File: config.mk
export PLATFORM = asap7
export DESIGN_NAME = multicycle_ctrl_flat
export DESIGN_NICKNAME = d
export VERILOG_FILES = /design/src/rtl/mp_pkg.sv /design/src/rtl/multicycle_ctrl_if.sv /design/src/rtl/multicycle_ctrl_decode.sv /design/src/rtl/multicycle_ctrl.sv /design/src/flat_wrapper.sv
export SDC_FILE = /design/constraint.sdc
export NUM_CORES = 1
export LEC_CHECK = 0
export ABC_AREA = 1
export BUFFER_PORTS_ARGS = -buffer_cell BUFx2_ASAP7_75t_R
export CELL_PAD_IN_SITES_DETAIL_PLACEMENT = 1
export CELL_PAD_IN_SITES_GLOBAL_PLACEMENT = 2
export CORE_ASPECT_RATIO = 1.4
export CORE_UTILIZATION = 30
export CORNER = WC
export DETAILED_ROUTE_END_ITERATION = 8
export GPL_ROUTABILITY_DRIVEN = 1
export GPL_TIMING_DRIVEN = 0
export PLACE_DENSITY_LB_ADDON = 0.1
export SLEW_MARGIN = 20
export SYNTH_ARGS = -nofsm -noshare
export SYNTH_HDL_FRONTEND = slang
export SYNTH_HIERARCHICAL = 1
export SYNTH_MINIMUM_KEEP_SIZE = 0
export SYNTH_SLANG_ARGS = --single-unit
File: constraint.sdc
# times in ps, capacitances in fF
create_clock -name CLK -period 390 [get_ports CLK]
set_clock_uncertainty 20 [all_clocks]
set_input_delay 19.5 -clock CLK [delete_from_list [all_inputs] [get_ports CLK]]
set_output_delay 19.5 -clock CLK [all_outputs]
set_load 0.5 [all_outputs]
File: src/rtl/mp_pkg.sv
// Shared definitions for the multi-cycle microprocessor controller:
// FSM state codes, opcodes, instruction field positions and the control-strobe bundle.
package mp_pkg;

  typedef enum logic [2:0] {
    ST_IDLE   = 3'd0,
    ST_FETCH  = 3'd1,
    ST_DECODE = 3'd2,
    ST_EXEC   = 3'd3,
    ST_MEM    = 3'd4,
    ST_WB     = 3'd5
  } state_t;

  typedef enum logic [1:0] {
    OP_ADD = 2'b00,
    OP_LW  = 2'b01,
    OP_SW  = 2'b10,
    OP_J   = 2'b11
  } opcode_t;

  localparam int OPCODE_MSB = 7;
  localparam int OPCODE_LSB = 6;

  typedef struct packed {
    logic irLoad;
    logic pcWrite;
    logic pcSrc;
    logic aluSrc;
    logic memRead;
    logic memWrite;
    logic regWrite;
    logic regDst;
    logic memToReg;
    logic instrDone;
  } ctrl_t;

  function automatic opcode_t getOpcode(input logic [7:0] instr);
    return opcode_t'(instr[OPCODE_MSB:OPCODE_LSB]);
  endfunction

endpackage

File: src/rtl/multicycle_ctrl_if.sv
// Bundle between the controller (master) and the datapath/debug side (slave):
// debug inputs and fetched instruction in, datapath strobes and status out.
interface multicycle_ctrl_if #(
  parameter int RET_W = 8
);
  logic             RUN;
  logic             STEP;
  logic [7:0]       INSTR;
  logic             IR_LOAD;
  logic             PC_WRITE;
  logic             PC_SRC;
  logic             ALU_SRC;
  logic             MEM_READ;
  logic             MEM_WRITE;
  logic             REG_WRITE;
  logic             REG_DST;
  logic             MEM_TO_REG;
  logic [2:0]       STATE;
  logic             BUSY;
  logic             INSTR_DONE;
  logic [RET_W-1:0] RETIRED;

  modport master (
    input  RUN, STEP, INSTR,
    output IR_LOAD, PC_WRITE, PC_SRC, ALU_SRC, MEM_READ, MEM_WRITE,
           REG_WRITE, REG_DST, MEM_TO_REG, STATE, BUSY, INSTR_DONE, RETIRED
  );

  modport slave (
    output RUN, STEP, INSTR,
    input  IR_LOAD, PC_WRITE, PC_SRC, ALU_SRC, MEM_READ, MEM_WRITE,
           REG_WRITE, REG_DST, MEM_TO_REG, STATE, BUSY, INSTR_DONE, RETIRED
  );
endinterface

File: src/rtl/multicycle_ctrl_decode.sv
// Combinational Moore decode from (state, latched opcode) to the datapath strobe bundle.
module ctrl_decode
  import mp_pkg::*;
(
  input  state_t  i_state,
  input  opcode_t i_opcode,
  output ctrl_t   o_ctrl
);

  always_comb begin
    o_ctrl = '0;
    case (i_state)
      ST_FETCH: begin
        o_ctrl.irLoad  = 1'b1;
        o_ctrl.pcWrite = 1'b1;
      end
      ST_DECODE: begin
        if (i_opcode == OP_J) begin
          o_ctrl.pcWrite   = 1'b1;
          o_ctrl.pcSrc     = 1'b1;
          o_ctrl.instrDone = 1'b1;
        end
      end
      ST_EXEC: begin
        o_ctrl.aluSrc = (i_opcode == OP_LW) || (i_opcode == OP_SW);
      end
      ST_MEM: begin
        // LW keeps the address operand selected while the read is in flight
        if (i_opcode == OP_LW) begin
          o_ctrl.memRead = 1'b1;
          o_ctrl.aluSrc  = 1'b1;
        end else if (i_opcode == OP_SW) begin
          o_ctrl.memWrite  = 1'b1;
          o_ctrl.instrDone = 1'b1;
        end
      end
      ST_WB: begin
        o_ctrl.regWrite  = 1'b1;
        o_ctrl.instrDone = 1'b1;
        o_ctrl.regDst    = (i_opcode == OP_ADD);
        o_ctrl.memToReg  = (i_opcode == OP_LW);
      end
      default: o_ctrl = '0;
    endcase
  end

endmodule

File: src/rtl/multicycle_ctrl.sv
// Multi-cycle control sequencer: phase FSM with run/single-step debug control
// and a retired-instruction counter. All strobes come straight from registers.
module multicycle_ctrl
  import mp_pkg::*;
#(
  parameter bit AUTO_RUN = 1'b1,
  parameter int RET_W    = 8
) (
  input logic              CLK,
  input logic              RST,
  multicycle_ctrl_if.master bus
);

  state_t           r_state;
  state_t           w_nextState;
  state_t           w_endState;
  opcode_t          r_opcode;
  opcode_t          w_nextOpcode;
  logic             r_stepMode;
  logic             w_nextStepMode;
  logic [RET_W-1:0] r_retired;
  ctrl_t            r_ctrl;
  ctrl_t            w_nextCtrl;
  logic             r_busy;
  logic             w_run;
  logic             w_unusedFields;

  assign w_run          = AUTO_RUN | bus.RUN;
  assign w_unusedFields = ^bus.INSTR[OPCODE_LSB-1:0];
  assign w_endState     = (w_run && !r_stepMode) ? ST_FETCH : ST_IDLE;

  always_comb begin
    w_nextState    = r_state;
    w_nextOpcode   = r_opcode;
    w_nextStepMode = r_stepMode;
    case (r_state)
      ST_IDLE: begin
        if (w_run || bus.STEP) begin
          w_nextState    = ST_FETCH;
          w_nextStepMode = !w_run;
        end
      end
      ST_FETCH: begin
        w_nextState  = ST_DECODE;
        w_nextOpcode = getOpcode(bus.INSTR);
      end
      ST_DECODE: w_nextState = (r_opcode == OP_J) ? w_endState : ST_EXEC;
      ST_EXEC:   w_nextState = (r_opcode == OP_ADD) ? ST_WB : ST_MEM;
      ST_MEM:    w_nextState = (r_opcode == OP_LW) ? ST_WB : w_endState;
      ST_WB:     w_nextState = w_endState;
      default:   w_nextState = ST_IDLE;
    endcase
  end

  // Decoding the next state lets the strobes be registered yet still line up with STATE
  ctrl_decode u_decode (
    .i_state  (w_nextState),
    .i_opcode (w_nextOpcode),
    .o_ctrl   (w_nextCtrl)
  );

  always_ff @(posedge CLK) begin
    if (RST) begin
      r_state    <= ST_IDLE;
      r_opcode   <= OP_ADD;
      r_stepMode <= 1'b0;
      r_retired  <= '0;
      r_ctrl     <= '0;
      r_busy     <= 1'b0;
    end else begin
      r_state    <= w_nextState;
      r_opcode   <= w_nextOpcode;
      r_stepMode <= w_nextStepMode;
      r_ctrl     <= w_nextCtrl;
      r_busy     <= (w_nextState != ST_IDLE);
      if (r_ctrl.instrDone) r_retired <= r_retired + RET_W'(1);
    end
  end

  assign bus.IR_LOAD    = r_ctrl.irLoad;
  assign bus.PC_WRITE   = r_ctrl.pcWrite;
  assign bus.PC_SRC     = r_ctrl.pcSrc;
  assign bus.ALU_SRC    = r_ctrl.aluSrc;
  assign bus.MEM_READ   = r_ctrl.memRead;
  assign bus.MEM_WRITE  = r_ctrl.memWrite;
  assign bus.REG_WRITE  = r_ctrl.regWrite;
  assign bus.REG_DST    = r_ctrl.regDst;
  assign bus.MEM_TO_REG = r_ctrl.memToReg;
  assign bus.INSTR_DONE = r_ctrl.instrDone;
  assign bus.STATE      = r_state;
  assign bus.BUSY       = r_busy;
  assign bus.RETIRED    = r_retired;

endmodule

File: src/flat_wrapper.sv
// flat-port wrapper written by rule: the top's interface ports become plain ports
module multicycle_ctrl_flat import mp_pkg::*;
#(
  parameter bit AUTO_RUN = 1'b1,
  parameter int RET_W    = 8
)
  (CLK, RST, bus_RUN, bus_STEP, bus_INSTR, bus_IR_LOAD, bus_PC_WRITE, bus_PC_SRC, bus_ALU_SRC, bus_MEM_READ, bus_MEM_WRITE, bus_REG_WRITE, bus_REG_DST, bus_MEM_TO_REG, bus_STATE, bus_BUSY, bus_INSTR_DONE, bus_RETIRED);
  multicycle_ctrl_if #(.RET_W(RET_W)) bus_i ();
  input logic CLK;
  input logic RST;
  input wire logic [$bits(bus_i.RUN)-1:0] bus_RUN;
  input wire logic [$bits(bus_i.STEP)-1:0] bus_STEP;
  input wire logic [$bits(bus_i.INSTR)-1:0] bus_INSTR;
  output wire logic [$bits(bus_i.IR_LOAD)-1:0] bus_IR_LOAD;
  output wire logic [$bits(bus_i.PC_WRITE)-1:0] bus_PC_WRITE;
  output wire logic [$bits(bus_i.PC_SRC)-1:0] bus_PC_SRC;
  output wire logic [$bits(bus_i.ALU_SRC)-1:0] bus_ALU_SRC;
  output wire logic [$bits(bus_i.MEM_READ)-1:0] bus_MEM_READ;
  output wire logic [$bits(bus_i.MEM_WRITE)-1:0] bus_MEM_WRITE;
  output wire logic [$bits(bus_i.REG_WRITE)-1:0] bus_REG_WRITE;
  output wire logic [$bits(bus_i.REG_DST)-1:0] bus_REG_DST;
  output wire logic [$bits(bus_i.MEM_TO_REG)-1:0] bus_MEM_TO_REG;
  output wire logic [$bits(bus_i.STATE)-1:0] bus_STATE;
  output wire logic [$bits(bus_i.BUSY)-1:0] bus_BUSY;
  output wire logic [$bits(bus_i.INSTR_DONE)-1:0] bus_INSTR_DONE;
  output wire logic [$bits(bus_i.RETIRED)-1:0] bus_RETIRED;
  assign bus_i.RUN = bus_RUN;
  assign bus_i.STEP = bus_STEP;
  assign bus_i.INSTR = bus_INSTR;
  assign bus_IR_LOAD = bus_i.IR_LOAD;
  assign bus_PC_WRITE = bus_i.PC_WRITE;
  assign bus_PC_SRC = bus_i.PC_SRC;
  assign bus_ALU_SRC = bus_i.ALU_SRC;
  assign bus_MEM_READ = bus_i.MEM_READ;
  assign bus_MEM_WRITE = bus_i.MEM_WRITE;
  assign bus_REG_WRITE = bus_i.REG_WRITE;
  assign bus_REG_DST = bus_i.REG_DST;
  assign bus_MEM_TO_REG = bus_i.MEM_TO_REG;
  assign bus_STATE = bus_i.STATE;
  assign bus_BUSY = bus_i.BUSY;
  assign bus_INSTR_DONE = bus_i.INSTR_DONE;
  assign bus_RETIRED = bus_i.RETIRED;
  multicycle_ctrl #(.AUTO_RUN(AUTO_RUN), .RET_W(RET_W)) u_core (.CLK(CLK), .RST(RST), .bus(bus_i));
endmodule
==> results of run 1 <==
## cells by family after synthesis
logic type                share of synthesized area, %
xor gates and xnor gates                         0.924
AOI/OAI and AO/OA                                 12.4
and+or+nand+nor                                   35.2
buffers and inverters                             11.2
DFF                                               40.3
## flip-flops by register name, indices dropped and copies added (netlist names)
signal	cells
u_core/bus.MEM_TO_REG	1
u_core/bus.RETIRED	8
u_core/bus.INSTR_DONE	1
u_core/bus.PC_SRC	1
u_core/bus.ALU_SRC	1
u_core/bus.PC_WRITE	1
u_core/bus.REG_WRITE	1
u_core/bus.REG_DST	1
u_core/bus.MEM_WRITE	1
u_core/bus.STATE	3
u_core/bus.IR_LOAD	1
u_core/bus.MEM_READ	1
u_core/r_opcode	2
u_core/bus.BUSY	1
## how the worst max path moves through the flow
stage / endpoint / slack, ps
after floorplan: u_core/bus.INSTR_DONE / -7
after global placement: u_core/bus.INSTR_DONE / -28
after detailed placement: u_core/bus.INSTR_DONE / -30
after CTS: u_core/bus.INSTR_DONE / -15
after global routing: u_core/bus.INSTR_DONE / -25
final: u_core/bus.INSTR_DONE / -12
## critical path, cell delays in order (launching register included)
cell and delay [ps]:
DFFHQNx1 113, AND2x2 47, AO21x1 37, AOI21x1 42
INVx4 24, NOR2x2 24, OAI21x1 26, NAND2x2 17
AND2x2 30
## power by group
group | total, W | switching (W) | leakage (nW) | internal (W)
logic | 0.0000425 | 0.0000200 | 245 | 0.0000222
registers | 0.0000631 | 0.00000208 | 62.7 | 0.0000610
clock network | 0.0000273 | 0.0000175 | 4.71 | 0.00000986
total | 0.000133 | 0.0000395 | 312 | 0.0000931
## cell type report
cell class | count | area [um2]
buffer | 3 | 0.292
clock buffer | 4 | 0.335
fill | 390 | 33.0
inverter | 33 | 1.69
multi-input combinational | 77 | 8.70
sequential | 24 | 7.00
tap | 66 | 1.92
timing repair buffer | 50 | 3.83
## per-layer routing
metal,vias to the layer above,GRT usage (%),wire length [um]
M1,514,-,-
M2,569,7.22,104
M3,37,9.92,167
M4,17,1.66,20
M5,0,2.42,16
M6,0,0,0
M7,-,0,0
## stage by stage
stage | cell area, um2 | setup TNS [ps] | total power (W) | worst slack, ps
finish | 23.8 | -56.1 | 0.000133 | -11.6
floorplan | 17.4 | -13.3 | 0.0000915 | -6.96
detailed placement | 21.1 | -190 | 0.0000968 | -29.8
global route | 23.8 | -166 | 0.000138 | -25.1
CTS | 22.8 | -52.1 | 0.000128 | -15.0
global placement | 21.1 | -176 | 0.0000966 | -27.6
## synthesized netlist by cell type
cell type	n	area share, %
OAI21x1	6	4.0
AND2x2	17	8.6
OA21x2	4	2.4
NOR3x1	3	2.8
AND2x4	3	2.5
NAND2x2	3	2.5
AO21x2	1	0.59
OR3x1	1	0.50
XNOR2x2	1	0.92
NAND2x1	9	4.5
DFFHQNx1	24	40
OAI22x1	1	0.84
BUFx6f	1	0.84
AO21x1	5	2.5
INVx2	2	0.67
AOI21x1	3	2.0
NAND3x2	1	1.7
INVx3	3	1.3
NAND3x1	2	1.8
INVx4	2	1.0
AND3x4	2	2.4
NOR2x2	1	0.84
INVx1	26	6.6
BUFx2	2	0.84
NOR2x1	11	5.5
AND3x1	3	1.5
## repair_timing
action                                  in CTS  in global routing
setup buffers                               12                  9
hold buffers                                 4                  0
hold endpoints to repair                     4                  0
pin swaps                                    7                  3
endpoints found under the setup margin       9                 10
resized for setup                            3                  6
==> run_results.csv, run 1 <==
group,metric,value,unit
worst_hold_path,holdPathEnd,"u_core/r_opcode[1]",
synthesis,yosys.cell_types.count,26,
final_layout,syn2layout_area_growth,37.1,%
synthesis,seq_area_frac_synth,40.3,%
final_layout,final_util,41.9,%
clock_network,cts_buffer_depth,2,
die,die_height,11.0,um
synthesis,synth_warnings,34,
die,rows,33,
timing,maxSlewViolCount,0,
final_layout,nets,204,
detailed_routing,num_vias,1137,
worst_setup_path,critPathArrivalTime,437,ps
status,violations,"negative setup slack",
synthesis,synth_seq_cells,24,
die,die_w,8.43,um
final_layout,final_cells,257,
worst_setup_path,crit_start,"u_core/bus.STATE[0]",
worst_setup_path,r2r_end,"u_core/bus.INSTR_DONE",
power_and_ir_drop,p_leak,312,nW
timing,hold_ws,16.1,ps
worst_setup_path,r2r_slack,-12,ps
worst_hold_path,hold_class,"input pin to flip-flop",
die,fp.coreArea,56.8,um2
detailed_routing,wl_per_cell,1.19,um
die,ios,34,
grt,grt_pass1_wl,509,um
worst_setup_path,worstSetupEndpointType,"flip-flop",
worst_setup_path,startpoint_type,"flip-flop",
worst_hold_path,hold_start,"bus_INSTR[7]",
grt,first_global_vias,1244,
synthesis,syn-num-nets,149,
timing,relSlewSlack,75.0,%
detailed_routing,first_pass_iters,2,
worst_setup_path,rr_startpoint,"u_core/bus.STATE[0]",
final_layout,drive_gt1_share,54.5,%
placed_design,post-dp-hpwl,226,um
timing,setup_viol,9,
timing,hold_viol,0,
clock_network,clk_latency,74,ps
final_layout,final_common_cell,"BUFx2",
timing,setup_slack,-11.6,ps
clock_network,clk_pin_slew,65,ps
final_layout,mostFrequentLayoutCells,"BUFx2, INVx1, DFFHQNx1",
placed_design,dp_cells,228,
status,outcome,"finished, violations left",
synthesis,avgSynthCellArea,0.127,um2
timing,finalCritPeriodShare,103,%
timing,fmax,2490,MHz
power_and_ir_drop,ir_worst_vdd,1.40,mV
detailed_routing,viasPerCell,4.42,
clock_network,numCtsBuffers,3,
timing,tightestPinTransition,79.9,ps
grt,grt_max_degree,14,
grt,gr-total-overflow,0,
worst_setup_path,critPathMaxFanout,3,
clock_network,htree_levels,1,
worst_hold_path,hold_depth,5,
grt,grt_usage,4.39,%
synthesis,synthCells,137,
worst_setup_path,cp.required,425,ps
final_layout,antenna_cells,0,
flow_run,drv_cap,0,
placed_design,portBuffers,25,
detailed_routing,routed_wirelength,307,um
detailed_routing,drc,0,
worst_setup_path,path_class,"flip-flop to flip-flop",
clock_network,clkSinkCount,24,
clock_network,cts_root_buffer,"BUFx2",
detailed_routing,drtIter0Drc,5,
timing,rsz0062_at_grt,"yes",
placed_design,gp_congestion,0.499,
timing,period_minus_slack,402,ps
power_and_ir_drop,power_density,5590,mW/mm2
clock_network,cts_tree,"built",
synthesis,syn_area,17.4,um2
detailed_routing,drtAntennaViolNets,0,
worst_setup_path,r2r.worst_path.cells,8,
die,dieArea,92.7,um2
die,start_util,30.6,%
Power figures use the tool's default switching activity.
==> run 2, diff against run 1 <==
Settings changed: SETUP_SLACK_MARGIN from default to 20.0.
==> run_results.csv, run 2 (synthesis results as in run 1) <==
group,metric,value,unit
final_layout,drive_gt1_share,48.9,%
final_layout,syn2layout_area_growth,29.8,%
detailed_routing,drtIter0Drc,19,
grt,grt_max_degree,14,
placed_design,pre_cts_ws,-26.7,ps
die,fp.coreArea,56.8,um2
worst_hold_path,hold_class,"input pin to flip-flop",
detailed_routing,num_vias,1101,
worst_setup_path,crit_top_cell,"AND2x2",
detailed_routing,drtAntennaViolNets,0,
flow_run,drv_cap,0,
power_and_ir_drop,ir_worst_vdd,1.25,mV
clock_network,clkSinkCount,24,
detailed_routing,first_pass_iters,2,
timing,tightestPinTransition,83.8,ps
placed_design,dp_cells,228,
clock_network,clk_pin_slew,64,ps
placed_design,post-dp-hpwl,230,um
status,outcome,"finished, violations left",
detailed_routing,routed_wirelength,298,um
detailed_routing,wl_per_cell,1.21,um
detailed_routing,viasPerCell,4.48,
worst_setup_path,crit_path_top_delay_cell,"DFFHQNx1",
die,rows,33,
worst_setup_path,critPathBufInv,1,
timing,relSlewSlack,73.8,%
final_layout,final_common_cell,"BUFx2",
clock_network,clk_latency,74,ps
worst_setup_path,critPathArrivalTime,433,ps
final_layout,largest_reg_flops,8,
clock_network,htree_levels,1,
final_layout,mostFrequentLayoutCells,"BUFx2, INVx1, DFFHQNx1",
clock_network,cts_tree,"built",
timing,period_minus_slack,396,ps
worst_setup_path,worstSetupEndpointType,"flip-flop",
detailed_routing,dr_wl_m4,19,um
die,die_height,11.0,um
worst_setup_path,path_class,"flip-flop to flip-flop",
grt,grt_pass1_wl,515,um
die,start_util,30.6,%
power_and_ir_drop,power_density,5600,mW/mm2
status,violations,"negative setup slack",
worst_setup_path,r2r_slack,-6,ps
timing,hold_viol,0,
grt,grt_usage,4.37,%
worst_setup_path,path_delay_family,"simple AND/OR/NAND/NOR gates",
timing,finalCritPeriodShare,102,%
worst_setup_path,slowest_delay,112,ps
placed_design,gp_congestion,0.497,
timing,setup_slack,-6.26,ps
timing,fmax,2520,MHz
final_layout,num-fill-cells,391,
clock_network,numCtsBuffers,3,
power_and_ir_drop,p_total,0.000126,W
placed_design,portBuffers,25,
clock_network,cts_buffer_depth,2,
final_layout,final_cells,246,
detailed_routing,wl_m3,162,um
worst_setup_path,crit_chain,"AND2x2, AO21x1, AOI21x1, INVx4, NOR2x2, OAI21x1, NAND2x2, AND2x2",
timing,maxSlewViolCount,0,
final_layout,nets,193,
die,ios,34,
grt,first_global_vias,1225,
timing,setup_viol,5,
timing,rsz0062_at_grt,"yes",
clock_network,cts_root_buffer,"BUFx2",
worst_setup_path,critPathMaxFanout,3,
grt,gr-total-overflow,0,
power_and_ir_drop,p_leak,288,nW
worst_setup_path,startpoint_type,"flip-flop",
worst_setup_path,cp.required,427,ps
final_layout,antenna_cells,0,
die,dieArea,92.7,um2
detailed_routing,drt-m2-wl,102,um
detailed_routing,drc,0,
die,die_w,8.43,um
[run 2: changes by cell type in the layout (fill, tap and decap cells not counted), moves of 2 or more]
cell	previous run	this run
BUFx2	50	41
BUFx6f	3	1
NAND2x1	6	9
NAND2x2	6	3
NOR2x1	9	11
NOR2x2	3	1
[run 2: tightest hold or removal path, delay by kind of cell]
family,cells,cell delay [ps]
AO/OA/AOI/OAI,1,21
buffers and inverters,2,57
AND/OR/NAND/NOR,2,43
[run 2: power by group]
part | leakage [nW] | switching, W | internal (W) | total [W]
combinational | 221 | 0.0000174 | 0.0000176 | 0.0000352
sequential | 62.7 | 0.00000211 | 0.0000610 | 0.0000632
clock | 4.71 | 0.0000178 | 0.00000986 | 0.0000277
total | 288 | 0.0000374 | 0.0000884 | 0.000126
[run 2: through the flow]
step	hold WS, ps	TNS, ps	area, um2	utilization [%]
final	16.9	-19.5	22.5	39.7
after global routing	16.8	-136	22.5	39.7
after CTS	13.9	-56.2	22.4	39.4
after detailed placement	45.1	-144	21.1	37.2
after global placement	44.0	-147	21.1	37.2
after floorplan	12.6	-13.5	17.4	-
[run 2: routing by layer]
| layer | global-route usage, % | vias to the layer above | part of all wire, % |
|---|---|---|---|
| M1 | - | 492 | - |
| M2 | 7.84 | 557 | 34 |
| M3 | 9.85 | 38 | 54 |
| M4 | 1.52 | 14 | 6.4 |
| M5 | 1.87 | 0 | 4.4 |
| M6 | 0 | 0 | 0 |
| M7 | 0 | - | 0 |
[run 2: timing repair]
item,in CTS,in global routing
resized for setup,3,0
setup endpoints to repair,10,10
endpoints found under the hold margin,4,0
pin swaps,5,1
setup buffers,8,2
hold buffers,4,0
[run 2: final timing paths]
| kind | startpoint | depth (start not counted) | end |
|---|---|---|---|
| max | u_core/bus.STATE[0] | 8 | u_core/bus.INSTR_DONE |
| min | bus_INSTR[6] | 5 | u_core/r_opcode[0] |
| max reg2reg | u_core/bus.STATE[0] | 8 | u_core/bus.INSTR_DONE |
| min reg2reg | u_core/bus.RETIRED[2] | 1 | u_core/bus.RETIRED[2] |
[run 2: layout make-up]
| type | count | area (um2) | share of cell area [%] |
|---|---|---|---|
| multi-input combinational | 77 | 8.41 | 37.3 |
| sequential | 24 | 7.00 | 31.1 |
| timing repair buffer | 39 | 2.89 | 12.8 |
| tap | 66 | 1.92 | 8.54 |
| inverter | 33 | 1.68 | 7.44 |
| clock buffer | 4 | 0.335 | 1.49 |
| buffer | 3 | 0.292 | 1.29 |
==> run 3, diff against run 2 <==
Settings changed: SYNTH_HIERARCHICAL 1 to default, SYNTH_MINIMUM_KEEP_SIZE 0 to default.
==> run_results.csv, run 3 <==
group,metric,value,unit
worst_setup_path,cp.required,426,ps
flow_run,drv_cap,0,
timing,period_minus_slack,365,ps
placed_design,dp_cells,217,
timing,hold_viol,0,
clock_network,clk_pin_slew,65,ps
timing,setup_viol,0,
final_layout,final_cells,243,
worst_hold_path,hold_class,"input pin to flip-flop",
final_layout,num-fill-cells,355,
synthesis,yosys.cell_types.count,26,
worst_setup_path,rr_startpoint,"u_core.bus.STATE[0]",
final_layout,drive_gt1_share,39.7,%
final_layout,mostFrequentLayoutCells,"BUFx2, INVx1, DFFHQNx1",
power_and_ir_drop,p_leak,271,nW
worst_setup_path,critPathArrivalTime,402,ps
final_layout,nets,192,
timing,tightestPinTransition,88.3,ps
detailed_routing,viasPerCell,4.58,
worst_setup_path,startpoint_type,"flip-flop",
worst_setup_path,critPathMaxFanout,4,
synthesis,avgSynthCellArea,0.128,um2
worst_setup_path,r2r.worst_path.cells,7,
synthesis,syn_area,16.5,um2
final_layout,final_common_cell,"BUFx2",
grt,grt_max_degree,14,
power_and_ir_drop,power.switching,0.0000392,W
synthesis,yosysTopAreaCellShare,42.3,%
timing,finalCritPeriodShare,93.7,%
grt,gr-total-overflow,0,
placed_design,portBuffers,24,
worst_setup_path,worstSetupEndpointType,"flip-flop",
timing,hold_ws,3.36,ps
die,rows,32,
timing,fmax,2740,MHz
synthesis,synthFlopType,"DFFHQNx1",
synthesis,synth_warnings,1,
detailed_routing,wl_per_cell,1.23,um
timing,rsz0062_at_grt,"yes",
detailed_routing,drtAntennaViolNets,0,
status,outcome,"finished clean",
power_and_ir_drop,ir_worst_vdd,1.44,mV
detailed_routing,drt-m2-wl,111,um
synthesis,async_reset_ff_share,0,%
detailed_routing,routed_wirelength,300,um
die,start_util,30.8,%
worst_hold_path,hold_depth,5,
synthesis,synthTopCellsByCount,"INVx1, DFFHQNx1, NOR2x1",
power_and_ir_drop,p_sw_share,30.7,%
synthesis,seq_area_frac_synth,42.3,%
worst_setup_path,r2r_end,"u_core.bus.MEM_TO_REG",
die,fp.coreArea,53.7,um2
grt,grt_usage,4.63,%
synthesis,syn-num-nets,141,
synthesis,yosysMostFrequentCell,"INVx1",
clock_network,cts_root_buffer,"BUFx2",
power_and_ir_drop,power_density,5730,mW/mm2
final_layout,largest_reg_flops,8,
detailed_routing,drc,0,
die,die_w,8.27,um
worst_hold_path,hold_start,"bus_INSTR[7]",
worst_hold_path,holdPathEnd,"u_core.bus.INSTR_DONE",
detailed_routing,wl_m3,159,um
placed_design,gp_congestion,0.490,
placed_design,post-dp-hpwl,235,um
grt,grt_pass1_wl,520,um
power_and_ir_drop,power_frac_clock,21.3,%
clock_network,numCtsBuffers,3,
synthesis,synth_seq_cells,24,
detailed_routing,drtIter0Drc,22,
detailed_routing,dr_wl_m4,15,um
worst_setup_path,path_class,"flip-flop to flip-flop",
clock_network,cts_tree,"built",
detailed_routing,first_pass_iters,2,
synthesis,netlist_top_cells_area,"DFFHQNx1, INVx1, NOR2x1, OAI21x1, NAND2x1",
power_and_ir_drop,p_total,0.000128,W
clock_network,cts_buffer_depth,2,
clock_network,clk_latency,73,ps
worst_setup_path,r2r_slack,25,ps
power_and_ir_drop,seqPwrFrac,50.0,%
die,die_height,10.8,um
power_and_ir_drop,combPwrFrac,28.7,%
grt,first_global_vias,1171,
synthesis,synthCells,129,
clock_network,clkSinkCount,24,
final_layout,syn2layout_area_growth,34.7,%
die,ios,34,
final_layout,antenna_cells,0,
clock_network,htree_levels,1,
timing,maxSlewViolCount,0,
timing,relSlewSlack,72.4,%
detailed_routing,num_vias,1112,
power_and_ir_drop,p_int,0.0000881,W
die,dieArea,89.2,um2
synthesis,synth_top_area_cell,"DFFHQNx1",
## run 3: logic make-up after synthesis
logic type             count (synthesis)  share of synthesized area [%]
AO/OA/AOI/OAI                         20                           14.6
buffers and inverters                 34                           10.5
AND/OR/NAND/NOR                       51                           32.6
flip-flops                            24                           42.3
## run 3: how the worst max path moves through the flow
stage | from | end | slack (ps) | cells after the start
after floorplan | u_core.bus.STATE[0] | u_core.bus.REG_DST | 21 | 7
after global placement | u_core.bus.STATE[0] | u_core.bus.REG_DST | -10 | 7
after detailed placement | u_core.bus.STATE[0] | u_core.bus.REG_DST | -5 | 7
after CTS | u_core.bus.STATE[0] | u_core.bus.MEM_TO_REG | 21 | 7
after global routing | u_core.bus.STATE[0] | u_core.bus.MEM_TO_REG | 8 | 7
final | u_core.bus.STATE[0] | u_core.bus.MEM_TO_REG | 25 | 7
## run 3: timing repair
action                                 4_1_cts  5_1_grt
cloned                                       0        0
setup buffers                               12        4
gates resized for setup                      0        1
hold buffers                                 6        0
setup endpoints to repair                    6       10
pin swaps                                    7        7
endpoints found under the hold margin       11        0
## run 3: through the flow
| stage | utilization [%] | area, um2 | setup WS (ps) | TNS (ps) |
|---|---|---|---|---|
| 3_3_place_gp | 37.6 | 20.1 | -10.5 | -21.5 |
| 2_1_floorplan | - | 16.5 | 20.6 | 0 |
| 5_1_grt | 41.5 | 22.3 | 7.79 | 0 |
| 4_1_cts | 41.0 | 22.0 | 21.3 | 0 |
| 3_5_place_dp | 37.6 | 20.1 | -4.90 | -10.0 |
| 6_report | 41.5 | 22.3 | 24.5 | 0 |
## run 3: cell type report
cell class	instances	area, um2	share of cell area (%)
flip-flops and latches	24	7.00	31.4
clock buffers	4	0.335	1.51
well taps	64	1.87	8.38
repair buffers	46	3.53	15.8
multi-input cells	71	7.81	35.1
inverters	32	1.57	7.07
plain buffers	2	0.160	0.720
## run 3: routing by layer
metal,GRT usage [%],up-vias,share of wire (%)
M2,8.69,571,37
M4,1.59,16,5.0
M6,0,0,0
M7,0,-,0
M5,1.83,0,4.3
M3,10.3,32,53
M1,-,493,-
## run 3: worst max-delay path: stages, from the launching register on
cell	delay (ps)
DFFHQNx1	121
INVx5	21
NAND2x2	29
NOR2x2	30
AOI211x1	43
NAND2x2	26
NOR2x2	25
AND2x4	31
## run 3: power by group through the flow
stage / registers [W] / clock network (W) / logic, W
after floorplan: 0.0000663 / 0 / 0.0000224
after global placement: 0.0000666 / 0 / 0.0000280
after detailed placement: 0.0000666 / 0 / 0.0000280
after CTS: 0.0000639 / 0.0000278 / 0.0000361
after global routing: 0.0000641 / 0.0000293 / 0.0000389
final: 0.0000638 / 0.0000272 / 0.0000366
